Note: the PDK is modified. The flow below ran on IHP SG13G2 with a modified .lib file, in which the cells' delays, pin capacitances and power were randomly rescaled. The results are therefore not those of the original IHP SG13G2. The other PDK files (.lef, .gds, wire RC) are unchanged.

## config.mk

```make
export PLATFORM = ihp-sg13g2
export DESIGN_NAME = alu_input_loader
export DESIGN_NICKNAME = d
export VERILOG_FILES = /design/src/rtl/alu_input_loader.sv
export SDC_FILE = /design/constraint.sdc
export NUM_CORES = 1
export LEC_CHECK = 0
export BUFFER_PORTS_ARGS = -buffer_cell sg13g2_buf_2
export CORE_MARGIN = 24
export CORE_UTILIZATION = 45
export DETAILED_ROUTE_END_ITERATION = 12
export LIB_FILES = /design/modified/sg13g2_stdcell_typ_1p20V_25C.lib
export PLACE_DENSITY = 0.78
export SLEW_MARGIN = 10
export SYNTH_ARGS = -nofsm -noshare
export SYNTH_HDL_FRONTEND = slang
export SYNTH_SLANG_ARGS = --single-unit
```

## constraint.sdc

```tcl
create_clock -name clk -period 1.37 [get_ports clk]
set_input_delay 0.274 -clock clk [delete_from_list [all_inputs] [get_ports clk]]
set_output_delay 0.274 -clock clk [all_outputs]
set_load 0.01 [all_outputs]
```

## src/rtl/alu_input_loader.sv

```systemverilog
`default_nettype none
// ============================================================================
// Module   : alu_input_loader
// Purpose  : Loads ALU operands A and B and a 2-bit opcode from 16 slide
//            switches. Two bouncing pushbuttons (enter, clear) are
//            synchronized and debounced. A small sequencer steps through the
//            operand halves, and the completed set is committed to the
//            outputs in a single atomic load.
// Revision : 1.0  initial release
// ----------------------------------------------------------------------------
// Ports
//   clk        in   1      single rising-edge clock
//   reset      in   1      asynchronous, active-low reset
//   switches   in   16     operand / opcode entry value (quasi-static)
//   btn_enter  in   1      raw pushbutton, active-high, bouncing
//   btn_clear  in   1      raw pushbutton, active-high, bouncing
//   A          out  WIDTH  committed operand A
//   B          out  WIDTH  committed operand B
//   OpCode     out  2      committed ALU opcode
//   valid      out  1      high while the committed set is shown (SHOW)
//   step       out  3      current sequencer state code, for the LEDs
// ============================================================================
module alu_input_loader #(
    parameter int WIDTH           = 32,        // 16 or 32
    parameter int DEBOUNCE_CYCLES = 1_000_000  // minimum 2
) (
    input  logic             clk,
    input  logic             reset,
    input  logic [15:0]      switches,
    input  logic             btn_enter,
    input  logic             btn_clear,
    output logic [WIDTH-1:0] A,
    output logic [WIDTH-1:0] B,
    output logic [1:0]       OpCode,
    output logic             valid,
    output logic [2:0]       step
);

    localparam int               CNT_W    = $clog2(DEBOUNCE_CYCLES);
    localparam logic [CNT_W-1:0] CNT_LAST = CNT_W'(DEBOUNCE_CYCLES - 1);
    localparam bit               HAS_HI   = (WIDTH == 32);

    // ------------------------------------------------------------------
    // Button conditioning. Index 0 = enter, index 1 = clear.
    // ------------------------------------------------------------------
    logic [1:0]       raw;
    logic [1:0]       sync_1;
    logic [1:0]       sync_2;
    logic [1:0]       level;
    logic [1:0]       press;
    logic [CNT_W-1:0] cnt [2];

    assign raw = {btn_clear, btn_enter};

    // The counter measures how long the synchronized value has disagreed
    // with the debounced level; any agreeing cycle restarts it. The level
    // flips on the DEBOUNCE_CYCLES-th consecutive disagreeing cycle, and a
    // one-cycle press pulse is registered only when it flips to 1.
    always_ff @(posedge clk or negedge reset) begin
        if (!reset) begin
            sync_1 <= '0;
            sync_2 <= '0;
            level  <= '0;
            press  <= '0;
            cnt[0] <= '0;
            cnt[1] <= '0;
        end else begin
            sync_1 <= raw;
            sync_2 <= sync_1;
            for (int i = 0; i < 2; i++) begin
                press[i] <= 1'b0;
                if (sync_2[i] == level[i]) begin
                    cnt[i] <= '0;
                end else if (cnt[i] == CNT_LAST) begin
                    cnt[i]   <= '0;
                    level[i] <= ~level[i];
                    press[i] <= ~level[i];
                end else begin
                    cnt[i] <= cnt[i] + 1'b1;
                end
            end
        end
    end

    logic enter_evt;
    logic clear_evt;

    assign enter_evt = press[0];
    assign clear_evt = press[1];

    // ------------------------------------------------------------------
    // Load sequencer
    // ------------------------------------------------------------------
    typedef enum logic [2:0] {
        A_LO = 3'd0,
        A_HI = 3'd1,
        B_LO = 3'd2,
        B_HI = 3'd3,
        OP   = 3'd4,
        SHOW = 3'd5
    } state_t;

    state_t      state;
    logic [15:0] a_lo;
    logic [15:0] a_hi;
    logic [15:0] b_lo;
    logic [15:0] b_hi;
    logic [31:0] a_full;
    logic [31:0] b_full;

    assign a_full = {a_hi, a_lo};
    assign b_full = {b_hi, b_lo};
    assign step   = state;

    // In the 16-bit build the HI states are skipped entirely.
    function automatic state_t next_state(input state_t s);
        case (s)
            A_LO:    next_state = HAS_HI ? A_HI : B_LO;
            A_HI:    next_state = B_LO;
            B_LO:    next_state = HAS_HI ? B_HI : OP;
            B_HI:    next_state = OP;
            OP:      next_state = SHOW;
            default: next_state = A_LO;
        endcase
    endfunction

    // Clear is tested first so that it wins over a simultaneous enter.
    // The opcode is captured in OP, which is also the commit edge, so it
    // goes straight to OpCode alongside the staged operands; no separate
    // staging register is needed to keep the commit atomic.
    always_ff @(posedge clk or negedge reset) begin
        if (!reset) begin
            state  <= A_LO;
            a_lo   <= '0;
            a_hi   <= '0;
            b_lo   <= '0;
            b_hi   <= '0;
            A      <= '0;
            B      <= '0;
            OpCode <= '0;
            valid  <= 1'b0;
        end else if (clear_evt) begin
            state <= A_LO;
            a_lo  <= '0;
            a_hi  <= '0;
            b_lo  <= '0;
            b_hi  <= '0;
            valid <= 1'b0;
        end else if (enter_evt) begin
            case (state)
                A_LO: a_lo <= switches;
                A_HI: a_hi <= switches;
                B_LO: b_lo <= switches;
                B_HI: b_hi <= switches;
                OP: begin
                    A      <= a_full[WIDTH-1:0];
                    B      <= b_full[WIDTH-1:0];
                    OpCode <= switches[1:0];
                end
                default: ;
            endcase
            state <= next_state(state);
            valid <= (next_state(state) == SHOW);
        end
    end

endmodule
`default_nettype wire

```

## ihp-sg13g2_excerpts/config.mk

```make
# From ihp-sg13g2/config.mk (excerpt)
# A value set with ?= is a default, which the design's own settings replace.
export DONT_USE_CELLS += \
sg13g2_lgcp_1 \
sg13g2_sighold \
sg13g2_slgcp_1 \
sg13g2_dfrbp_2
export CORE_MARGIN ?= 17.5
export PLACE_DENSITY ?= 0.65
export MIN_ROUTING_LAYER    ?= Metal2
export MAX_ROUTING_LAYER    ?= Metal5
```

## ihp-sg13g2_excerpts/tech.lef

```lef
# From ihp-sg13g2/lef/sg13g2_tech.lef (excerpt)
LAYER Metal2
  TYPE ROUTING ;
  DIRECTION VERTICAL ;
  PITCH 0.48 ;
  WIDTH 0.20 ;
END Metal2
LAYER Metal3
  TYPE ROUTING ;
  DIRECTION HORIZONTAL ;
  PITCH 0.42 ;
  WIDTH 0.20 ;
END Metal3
LAYER Metal4
  TYPE ROUTING ;
  DIRECTION VERTICAL ;
  PITCH 0.48 ;
  WIDTH 0.20 ;
END Metal4
LAYER Metal5
  TYPE ROUTING ;
  DIRECTION HORIZONTAL ;
  PITCH 0.42 ;
  WIDTH 0.20 ;
END Metal5
# From ihp-sg13g2/lef/sg13g2_stdcell.lef (excerpt)
SITE CoreSite
  CLASS CORE ;
  SIZE 0.48 BY 3.78 ;
END CoreSite
```

## ihp-sg13g2_excerpts/setRC.tcl

```tcl
# From ihp-sg13g2/setRC.tcl (excerpt)
# kohm/um and pF/um, for estimates until the routed wires are extracted.
set_layer_rc -layer Metal2 -resistance 2.53519E-03 -capacitance 1.69121E-04
set_layer_rc -layer Metal3 -resistance 1.54329E-03 -capacitance 1.82832E-04
set_layer_rc -layer Metal4 -resistance 6.31424E-04 -capacitance 1.66454E-04
set_layer_rc -layer Metal5 -resistance 6.84051E-04 -capacitance 8.57431E-05
set_wire_rc -signal -resistance 2.07259E-03 -capacitance 1.73072E-04
set_wire_rc -clock -resistance 2.48603E-03 -capacitance 1.44812E-04
```

## ihp-sg13g2_excerpts/modified/cells.lib

```liberty
/* Modified .lib (not the original IHP SG13G2 values) */
/* An excerpt, not the whole library; the values are the modified ones that the flow read. It holds,
   for a selection of cell families, the type with the most instances after synthesis. It also
   covers part of the worst setup path after layout. Delay tables are given for some arcs of that
   path, cut to the rows and columns near its slews and loads. Where several tables fit an arc's
   edges, the slowest sets its delay; tables that set no delay on this path are left out. Further
   tables are examples, with their first few index points only. Everything else is left out. */
/* /design/modified/sg13g2_stdcell_typ_1p20V_25C.lib (modified) */
library (sg13g2_stdcell_typ_1p20V_25C) {
  delay_model : table_lookup;
  capacitive_load_unit (1,pf);
  leakage_power_unit : "1pW";
  time_unit : "1ns";
  voltage_unit : "1V";
  nom_voltage : 1.2;
  power_lut_template (POWER_7x7ds1) {
    variable_1 : input_transition_time;
    variable_2 : total_output_net_capacitance;
  }
  lu_table_template (TIMING_DELAY_7x7ds1) {
    variable_1 : input_net_transition;
    variable_2 : total_output_net_capacitance;
  }
  power_lut_template (passive_POWER_7x1ds1) {
    variable_1 : input_transition_time;
  }
  cell (sg13g2_a21oi_1) {
    area : 9.072;
    cell_leakage_power : 174.005;
    pin (Y) {
      direction : "output";
      function : "!((A1*A2)+B1)";
      max_capacitance : 0.3;
    }
    pin (A1) {
      direction : "input";
      capacitance : 0.00286322;
    }
    pin (A2) {
      direction : "input";
      capacitance : 0.00289702;
    }
    pin (B1) {
      direction : "input";
      capacitance : 0.00273438;
    }
  }
  cell (sg13g2_a221oi_1) {
    area : 14.5152;
    pin (Y) {
      direction : "output";
      function : "!((A1*A2)+(B1*B2)+C1)";
      max_capacitance : 0.3;
      timing () {
        related_pin : "B2";
        timing_sense : negative_unate;
        timing_type : combinational;
        when : "(A1 * !A2 * B1 * !C1)";
        cell_rise (TIMING_DELAY_7x7ds1) {
          index_1 ("0.0186, 0.0966");
          index_2 ("0.001, 0.0234");
          values ( \
            "0.0676217, 0.193347", \
            "0.0858482, 0.212682" \
          );
        }
      }
    }
    pin (A1) {
      direction : "input";
      capacitance : 0.00281822;
    }
    pin (A2) {
      direction : "input";
      capacitance : 0.00285235;
    }
    pin (B1) {
      direction : "input";
      capacitance : 0.0027783;
    }
    pin (B2) {
      direction : "input";
      capacitance : 0.00286956;
    }
    pin (C1) {
      direction : "input";
      capacitance : 0.0027131;
    }
  }
  cell (sg13g2_and4_1) {
    area : 14.5152;
    cell_leakage_power : 123.046;
    pin (X) {
      direction : "output";
      function : "(A*B*C*D)";
      max_capacitance : 0.3;
      timing () {
        related_pin : "A";
        timing_sense : positive_unate;
        timing_type : combinational;
        cell_rise (TIMING_DELAY_7x7ds1) {
          index_1 ("0.0186, 0.0966, 0.174");
          index_2 ("0.001, 0.0234");
          values ( \
            "0.116059, 0.200583", \
            "0.146737, 0.231961", \
            "0.171793, 0.257953" \
          );
        }
      }
    }
    pin (A) {
      direction : "input";
      capacitance : 0.00175363;
    }
    pin (B) {
      direction : "input";
      capacitance : 0.00184688;
    }
    pin (C) {
      direction : "input";
      capacitance : 0.00184348;
    }
    pin (D) {
      direction : "input";
      capacitance : 0.00184937;
    }
  }
  cell (sg13g2_buf_1) {
    area : 7.2576;
    cell_leakage_power : 191.952;
    pin (X) {
      direction : "output";
      function : "A";
      max_capacitance : 0.3;
      timing () {
        related_pin : "A";
        timing_sense : positive_unate;
        timing_type : combinational;
        cell_fall (TIMING_DELAY_7x7ds1) {
          index_1 ("0.0186, 0.0966");
          index_2 ("0.0234, 0.039");
          values ( \
            "0.0755237, 0.0999418", \
            "0.0994952, 0.123959" \
          );
        }
      }
    }
    pin (A) {
      direction : "input";
      capacitance : 0.00158437;
    }
  }
  cell (sg13g2_dfrbpq_1) {
    area : 48.9888;
    cell_leakage_power : 801.51;
    pin (Q) {
      direction : "output";
      function : "IQ";
      max_capacitance : 0.3;
      timing () {
        related_pin : "CLK";
        timing_sense : non_unate;
        timing_type : rising_edge;
        cell_rise (TIMING_DELAY_7x7ds1) {
          index_1 ("0.0186, 0.0966");
          index_2 ("0.001, 0.0234, 0.039");
          values ( \
            "0.137555, 0.194969, 0.233087", \
            "0.170617, 0.228538, 0.266758" \
          );
        }
      }
    }
    pin (CLK) {
      direction : "input";
      capacitance : 0.00213265;
      internal_power () {
        rise_power (passive_POWER_7x1ds1) {
          index_1 ("0.0186, 0.0966");
          values ( \
            "0.00883744, 0.0085284" \
          );
        }
      }
    }
    pin (D) {
      direction : "input";
      capacitance : 0.00109311;
    }
    pin (RESET_B) {
      direction : "input";
      capacitance : 0.00391673;
    }
    ff (IQ,IQN) {
      clear : "RESET_B'";
      clocked_on : "CLK";
      next_state : "D";
    }
  }
  cell (sg13g2_inv_1) {
    area : 5.4432;
    cell_leakage_power : 104.585;
    pin (Y) {
      direction : "output";
      function : "!(A)";
      max_capacitance : 0.3;
      timing () {
        related_pin : "A";
        timing_sense : negative_unate;
        timing_type : combinational;
        cell_rise (TIMING_DELAY_7x7ds1) {
          index_1 ("0.0186, 0.0966, 0.174");
          index_2 ("0.001, 0.0234");
          values ( \
            "0.0193308, 0.0798031", \
            "0.0374434, 0.119736", \
            "0.0464917, 0.151368" \
          );
        }
      }
    }
    pin (A) {
      direction : "input";
      capacitance : 0.00286745;
    }
  }
  cell (sg13g2_mux2_1) {
    area : 18.144;
    cell_leakage_power : 376.899;
    pin (X) {
      direction : "output";
      function : "(!S*A0)+(S*A1)";
      max_capacitance : 0.3;
      timing () {
        related_pin : "A0";
        timing_sense : positive_unate;
        timing_type : combinational;
        cell_rise (TIMING_DELAY_7x7ds1) {
          index_1 ("0.0186, 0.0966, 0.174");
          index_2 ("0.001, 0.0234");
          values ( \
            "0.0513233, 0.0972002", \
            "0.0743939, 0.120487", \
            "0.0900933, 0.136767" \
          );
        }
      }
      internal_power () {
        related_pin : "S";
        rise_power (POWER_7x7ds1) {
          index_1 ("0.0186, 0.0966");
          index_2 ("0.001, 0.0234");
          values ( \
            "0.00517376, 0.0053907", \
            "0.0051217, 0.00532764" \
          );
        }
      }
    }
    pin (A0) {
      direction : "input";
      capacitance : 0.00205761;
    }
    pin (A1) {
      direction : "input";
      capacitance : 0.00213461;
    }
    pin (S) {
      direction : "input";
      capacitance : 0.00373723;
    }
  }
  cell (sg13g2_nand2_1) {
    area : 7.2576;
    cell_leakage_power : 70.6837;
    pin (Y) {
      direction : "output";
      function : "!(A*B)";
      max_capacitance : 0.3;
      internal_power () {
        related_pin : "B";
        rise_power (POWER_7x7ds1) {
          index_1 ("0.0186, 0.0966, 0.174");
          index_2 ("0.001, 0.0234, 0.039");
          values ( \
            "0.000920712, 0.00099035, 0.000978701", \
            "0.000848707, 0.000926098, 0.00092855", \
            "0.000903619, 0.00089699, 0.000914506" \
          );
        }
      }
    }
    pin (A) {
      direction : "input";
      capacitance : 0.0031168;
    }
    pin (B) {
      direction : "input";
      capacitance : 0.00321637;
    }
  }
  cell (sg13g2_nand4_1) {
    area : 10.8864;
    pin (Y) {
      direction : "output";
      function : "!(A*B*C*D)";
      max_capacitance : 0.3;
      timing () {
        related_pin : "C";
        timing_sense : negative_unate;
        timing_type : combinational;
        cell_fall (TIMING_DELAY_7x7ds1) {
          index_1 ("0.0186, 0.0966");
          index_2 ("0.001, 0.0234");
          values ( \
            "0.0681031, 0.221118", \
            "0.0901624, 0.246908" \
          );
        }
      }
    }
    pin (A) {
      direction : "input";
      capacitance : 0.00310071;
    }
    pin (B) {
      direction : "input";
      capacitance : 0.00325117;
    }
    pin (C) {
      direction : "input";
      capacitance : 0.0032714;
    }
    pin (D) {
      direction : "input";
      capacitance : 0.00323929;
    }
  }
  cell (sg13g2_nor2_1) {
    area : 7.2576;
    cell_leakage_power : 81.265;
    pin (Y) {
      direction : "output";
      function : "!(A+B)";
      max_capacitance : 0.3;
      timing () {
        related_pin : "A";
        timing_sense : negative_unate;
        timing_type : combinational;
        cell_rise (TIMING_DELAY_7x7ds1) {
          index_1 ("0.0186, 0.0966, 0.174");
          index_2 ("0.001, 0.0234");
          values ( \
            "0.0419479, 0.172917", \
            "0.0656106, 0.20404", \
            "0.078468, 0.231196" \
          );
        }
      }
    }
    pin (A) {
      direction : "input";
      capacitance : 0.0022501;
    }
    pin (B) {
      direction : "input";
      capacitance : 0.0021601;
    }
  }
  cell (sg13g2_o21ai_1) {
    area : 9.072;
    cell_leakage_power : 162.099;
    pin (Y) {
      direction : "output";
      function : "!((A1+A2)*B1)";
      max_capacitance : 0.3;
      timing () {
        related_pin : "A1";
        timing_sense : negative_unate;
        timing_type : combinational;
        cell_rise (TIMING_DELAY_7x7ds1) {
          index_1 ("0.0186, 0.0966");
          index_2 ("0.001, 0.0234, 0.039");
          values ( \
            "0.0715204, 0.239281, 0.354153", \
            "0.102023, 0.273954, 0.389129" \
          );
        }
      }
    }
    pin (A1) {
      direction : "input";
      capacitance : 0.0023938;
    }
    pin (A2) {
      direction : "input";
      capacitance : 0.00237183;
    }
    pin (B1) {
      direction : "input";
      capacitance : 0.00227884;
    }
  }
  cell (sg13g2_or3_1) {
    area : 12.7008;
    cell_leakage_power : 218.242;
    pin (X) {
      direction : "output";
      function : "(A+B+C)";
      max_capacitance : 0.3;
      timing () {
        related_pin : "B";
        timing_sense : positive_unate;
        timing_type : combinational;
        cell_fall (TIMING_DELAY_7x7ds1) {
          index_1 ("0.0186, 0.0966");
          index_2 ("0.001, 0.0234");
          values ( \
            "0.120421, 0.190908", \
            "0.146896, 0.217635" \
          );
        }
      }
    }
    pin (A) {
      direction : "input";
      capacitance : 0.00241263;
    }
    pin (B) {
      direction : "input";
      capacitance : 0.0023507;
    }
    pin (C) {
      direction : "input";
      capacitance : 0.00223486;
    }
  }
  cell (sg13g2_xnor2_1) {
    area : 14.5152;
    cell_leakage_power : 266.831;
    pin (Y) {
      direction : "output";
      function : "!(A^B)";
      max_capacitance : 0.3;
      timing () {
        related_pin : "A";
        timing_sense : non_unate;
        timing_type : combinational;
        cell_rise (TIMING_DELAY_7x7ds1) {
          index_1 ("0.0186, 0.0966, 0.174");
          index_2 ("0.001, 0.0234");
          values ( \
            "0.0451488, 0.154724", \
            "0.0680084, 0.181424", \
            "0.0822092, 0.204485" \
          );
        }
      }
    }
    pin (A) {
      direction : "input";
      capacitance : 0.00393525;
    }
    pin (B) {
      direction : "input";
      capacitance : 0.00356182;
    }
  }
}
```

(results with the modified .lib)
# Word level (Yosys, flattened, before mapping)
# Index checks and enable logic that the tools add are counted.
# word_totals
register_bits	182
in_bits	20
output_inout_bits	70
elab_cells	71
# classes
n_addsub	2
n_eq_ne	9
reduce_logical	13
muxes	26
bitwise_logic	5
# ops
cell	n
$mux 16	12
$mux 20	4
$add 20x1->20 const B	2
$eq 20x20->1 const B	2
$pmux 3 s5	1
$reduce_and 2->1	6
$reduce_bool 2->1	5
$mux 3	3
$eq 3x2->1 const B	2
$eq 3x3->1 const B	2
$mux 1	6
$not 1->1	5
$eq 3x1->1 const B	1
$logic_not 3->1	1
$reduce_and 3->1	1
$eq 1x1->1	2

# Depth between registers and ports, before layout
# logic_depth
word_depth	7
ltp_mapped	7
depth_no_buf	4

# Worst setup path before layout
# OpenSTA, ideal clock, no wires.
# synth_path
path_type	register to register
startpoint	reg cnt[0] (netlist name)
endpoint	reg level[1]
setup_slack_ps	462
path_stages_with_launch	8
period_less_slack_ps	908
t_arrival_ps	805
cell_sequence	dfrbpq_1 buf_2 and4_1 buf_4 and3_1 and4_1 buf_4 mux2_1
# synth_between
elab_chain_cells	2
# synth_lines
item	line_no	text
from (decl)	51	logic [CNT_W-1:0] cnt [2];
from (signal, indexed assignment)	79	cnt[i] <= cnt[i] + 1'b1;
$eq 20x20->1	74	end else if (cnt[i] == CNT_LAST) begin
$reduce_and 2->1 (no line)	n/a	
to (signal, indexed assignment)	76	level[i] <= ~level[i];
to (decl)	49	logic [1:0] level;
# No other way between the ends.
# A chain may end at the register's enable or synchronous reset.

# Worst setup path in the final report
# layout_path
startpoint	reg cnt[22] (netlist name)
endpoint	reg cnt[36] (netlist name)
# layout_between
elab_chain_cells	3
elab_cells_between_ends	4
classes_between	1 x add/sub; 1 x eq/ne; 2 x mux
# layout_lines
item	line_no	text
$add 20x1->20 or $eq 20x20->1 (tied branches)	79, 74	
$mux 20 *	74	
$mux 20 *	72	if (sync_2[i] == level[i]) begin
# Every way passes the cells marked *; elsewhere a longest branch is shown, timed or not.

# Cells and area after synthesis, for the excerpt's cell types
# synth_cells_by_type
cell	n	total_area_um2
dfrbpq_1	182	8916.0
nand2_1	95	689.5
mux2_1	85	1542.2
a21oi_1	59	535.2
buf_1	35	254.0
nor2_1	26	188.7
o21ai_1	17	154.2
inv_1	14	76.2
xnor2_1	13	188.7
nand4_1	13	141.5
a221oi_1	8	116.1
or3_1	7	88.9
and4_1	6	87.1
types not in the excerpt (15)	127	1322.7
total	687	14301.1

# Slew, load and delay along the final worst setup path
# Extracted parasitics: loads include the wires, and delays are computed at the effective capacitance, not at the whole load.
# layout_launch
path_type	register to register
launch_clk_at_ns	0.2132
# layout_path_arcs
cell	pins	edges	wire_delay_in_ns	input_slew_ns	output_load_pF	cell_delay_ns	t_out_ns
dfrbpq_1	CLK->Q	rise->rise	0.0000	0.0175	0.0190	0.1830	0.3962
nand4_1	C->Y	rise->fall	0.0002	0.0744	0.0218	0.2283	0.6247
or4_1	A->X	fall->fall	0.0003	0.2283	0.0118	0.2667	0.8917
buf_1	A->X	fall->fall	0.0001	0.0658	0.0299	0.1002	0.9919
or3_1	B->X	fall->fall	0.0001	0.0690	0.0038	0.1465	1.1385
a221oi_1	B2->Y	fall->rise	0.0000	0.0342	0.0018	0.0760	1.2145
# layout_path_end
t_arrival_ns	1.2145
t_required_ns	1.4715
setup_slack_ns	0.2570

(results with the modified .lib)
==> metrics.csv <==
metric,value,unit
fanout_violations,1,
tightestPinTransition,0.2846,ns
power,0.01054,W
drt_wl_total,24410,um
failing_checks,max-fanout violations,
slew_headroom,0.8865,
irDropWorstVdd,0.006344,V
detail_route.wl_per_cell,28.65,um
skew,0.006052,ns
syn-instance-count,687,
die-width,226.3,um
postCtsHoldBufs,0,
rsz_0062_raised_after_global_routing,no,
cts.path.max_buffers,3,
cts.repair.resized,0,
status,"finished, violations left",
p_leak,1192,nW
fin_tns_setup,0,ns
i_o_pins,90,
syn-cell-area,0.01430,mm^2
clock_tree.htree_level_count,5,
fmax,0.8985,GHz
core_area,0.03096,mm^2
metal4WireLength,363,um
worst_ep_required_time,1.47,ns
die-area,0.05120,mm^2
place_inst,793,
critical_path.max_fanout,8,
synth-seq-cells,182,
finish.net_count,864,
final_cell_count_no_fill,852,
cts.repair_timing.setup_buffer_count,0,
vias,5234,
drive_above_1_share,0.1784,
rr_worst_depth,5,
initial_core_util,0.4619,
final_period_minus_worst_setup_slack,1.113,ns
antenna_violating_nets_left,0,
pin_count_of_the_biggest_net_entering_global_routing,17,
cts_made_buffers,49,
routed_via_density,6.143,
critPathLaunchType,flop,
slew_viol_final,0,
tapcell.inserted,0,
route.detailed.drc,0,
maximum_capacitance_violations,0,
die_height,226.3,um
dr_wl_metal3,10550,um
antenna_found_initial,0,
grtUsageTotal,0.06308,
drt-initial-drc-count,285,
holdPathStages,1,
grt_pass1_wl,37630,um
grt_remaining_overflow,0,
synth.distinct_cells,28,
wl_metal2,13490,um
ys.warnings.count,1,
layout_worst_path_cycle_share,0.8124,
syn-mean-instance-area,20.82,um^2
drtPass1Iterations,4,
clock-sinks,182,
synth-seq-area-share,0.6234,
worst_ep_arrival_time,1.21,ns
route.top_layer_used,Metal4,
dp.final_hpwl,18440,um
rows,46,
clk_pin_slew_worst_paths,0.02,ns
finalSetupViolations,0,
gp_routability_congestion,0.5290,
area.growth.synth_to_final,17.28,%
io_buffer_count,89,
root_buffer,buf_8,
power_density,628.4,mW/mm^2
worstHoldPathType,in2reg,
report.final.hold_viol_count,0,
cts_tree,done,
crit_type,reg2reg,
number_of_global_route_vias_before_repair,5412,
clk-insertion-delay-late,0.21,ns
cp-end-kind,flop,
final_util,0.5417,
diodes,0,
synth_fp_nets,707,
cells by family after synthesis:
family / count (synthesis) / share of synthesized area
buffers and inverters: 79 / 0.04618
muxes: 85 / 0.1078
AOI/OAI and AO/OA: 84 / 0.05633
DFF: 182 / 0.6234
and+or+nand+nor: 234 / 0.1429
xor gates and xnor gates: 23 / 0.02334
area by class of cell:
cell class                      count  area, um^2
Multi-Input combinational cell    426        4725
Clock buffer                       59        1649
Timing Repair Buffer              171        1406
Sequential cell                   182        8916
Inverter                           14       76.20
Fill cell                        1586       14190
critical path: stages, from the launching register on:
cell,delay (ns)
dfrbpq_1,0.18
nand4_1,0.23
or4_1,0.27
buf_1,0.10
or3_1,0.15
a221oi_1,0.08
stage by stage:
stage                     setup WS, ns  cell area [um^2]  hold slack (ns)
final                           0.2570             16770           0.1297
after detailed placement        0.2512             15120           0.1621
after global placement          0.2913             15120           0.1616
after global routing            0.1700             16770           0.1152
after floorplan                 0.4616             14300           0.1601
after CTS                       0.2574             16770           0.1193
power breakdown:
part | total, W | switching [W] | internal [W]
combinational | 0.000156 | 0.000105 | 0.0000503
clock | 0.00474 | 0.00136 | 0.00337
sequential | 0.00565 | 0.0000195 | 0.00563
sequential cells by signal, summed over array words and instances, names as in the netlist:
name	count
sync_1	2
a_lo	16
b_hi	16
B	32
cnt	40
step	3
b_lo	16
level	2
press	2
a_hi	16
sync_2	2
A	32
valid	1
OpCode	2
path summary, 6_finish.rpt:
kind | start | to | slack [ns]
max | cnt[22]$_DFF_PN0_ | cnt[36]$_DFF_PN0_ | 0.26
min | btn_clear | sync_1[1]$_DFF_PN0_ | 0.13
max reg2reg | cnt[22]$_DFF_PN0_ | cnt[36]$_DFF_PN0_ | 0.26
min reg2reg | sync_1[1]$_DFF_PN0_ | sync_2[1]$_DFF_PN0_ | 0.16
max in group asynchronous | reset | cnt[1]$_DFF_PN0_ | 0.71
min in group asynchronous | reset | OpCode[1]$_DFFE_PN0P_ | 0.25
cells in the final DEF (no fill, tap or decap), types with 13 or more instances in the layout:
master | Yosys | final
dfrbpq_1 | 182 | 182
nand2_1 | 95 | 95
buf_2 | 21 | 91
mux2_1 | 85 | 85
buf_1 | 35 | 80
a21oi_1 | 59 | 59
buf_8 | 1 | 33
nor2_1 | 26 | 26
nand2b_1 | 23 | 23
nor2b_1 | 20 | 20
o21ai_1 | 17 | 17
buf_16 | 0 | 16
inv_1 | 14 | 14
nand4_1 | 13 | 13
xnor2_1 | 13 | 13
routing by layer:
metal   vias to the layer above  GRT usage
Metal1                     2797          -
Metal2                     2371     0.1617
Metal4                        0          0
Metal5                        -          0
Metal3                       66    0.09743
Yosys cell counts:
cell,number,area share
buf_8,1,0.0016
nand3b_1,2,0.0018
nand3_1,10,0.0063
and4_1,6,0.0061
and3_1,5,0.0044
a21oi_1,59,0.037
or3_1,7,0.0062
nor3_1,9,0.0057
mux2_1,85,0.11
o21ai_1,17,0.011
a221oi_1,8,0.0081
inv_1,14,0.0053
and2_1,5,0.0032
or3_2,2,0.0020
or2_1,3,0.0019
nand2_1,95,0.048
buf_4,8,0.0081
nor4_1,6,0.0046
nand2b_1,23,0.015
nand4_1,13,0.0099
dfrbpq_1,182,0.62
nor2b_1,20,0.013
xnor2_1,13,0.013
buf_2,21,0.013
nor2_1,26,0.013
xor2_1,10,0.010
buf_1,35,0.018
or4_1,2,0.0020
Power figures use the tool's default switching activity.
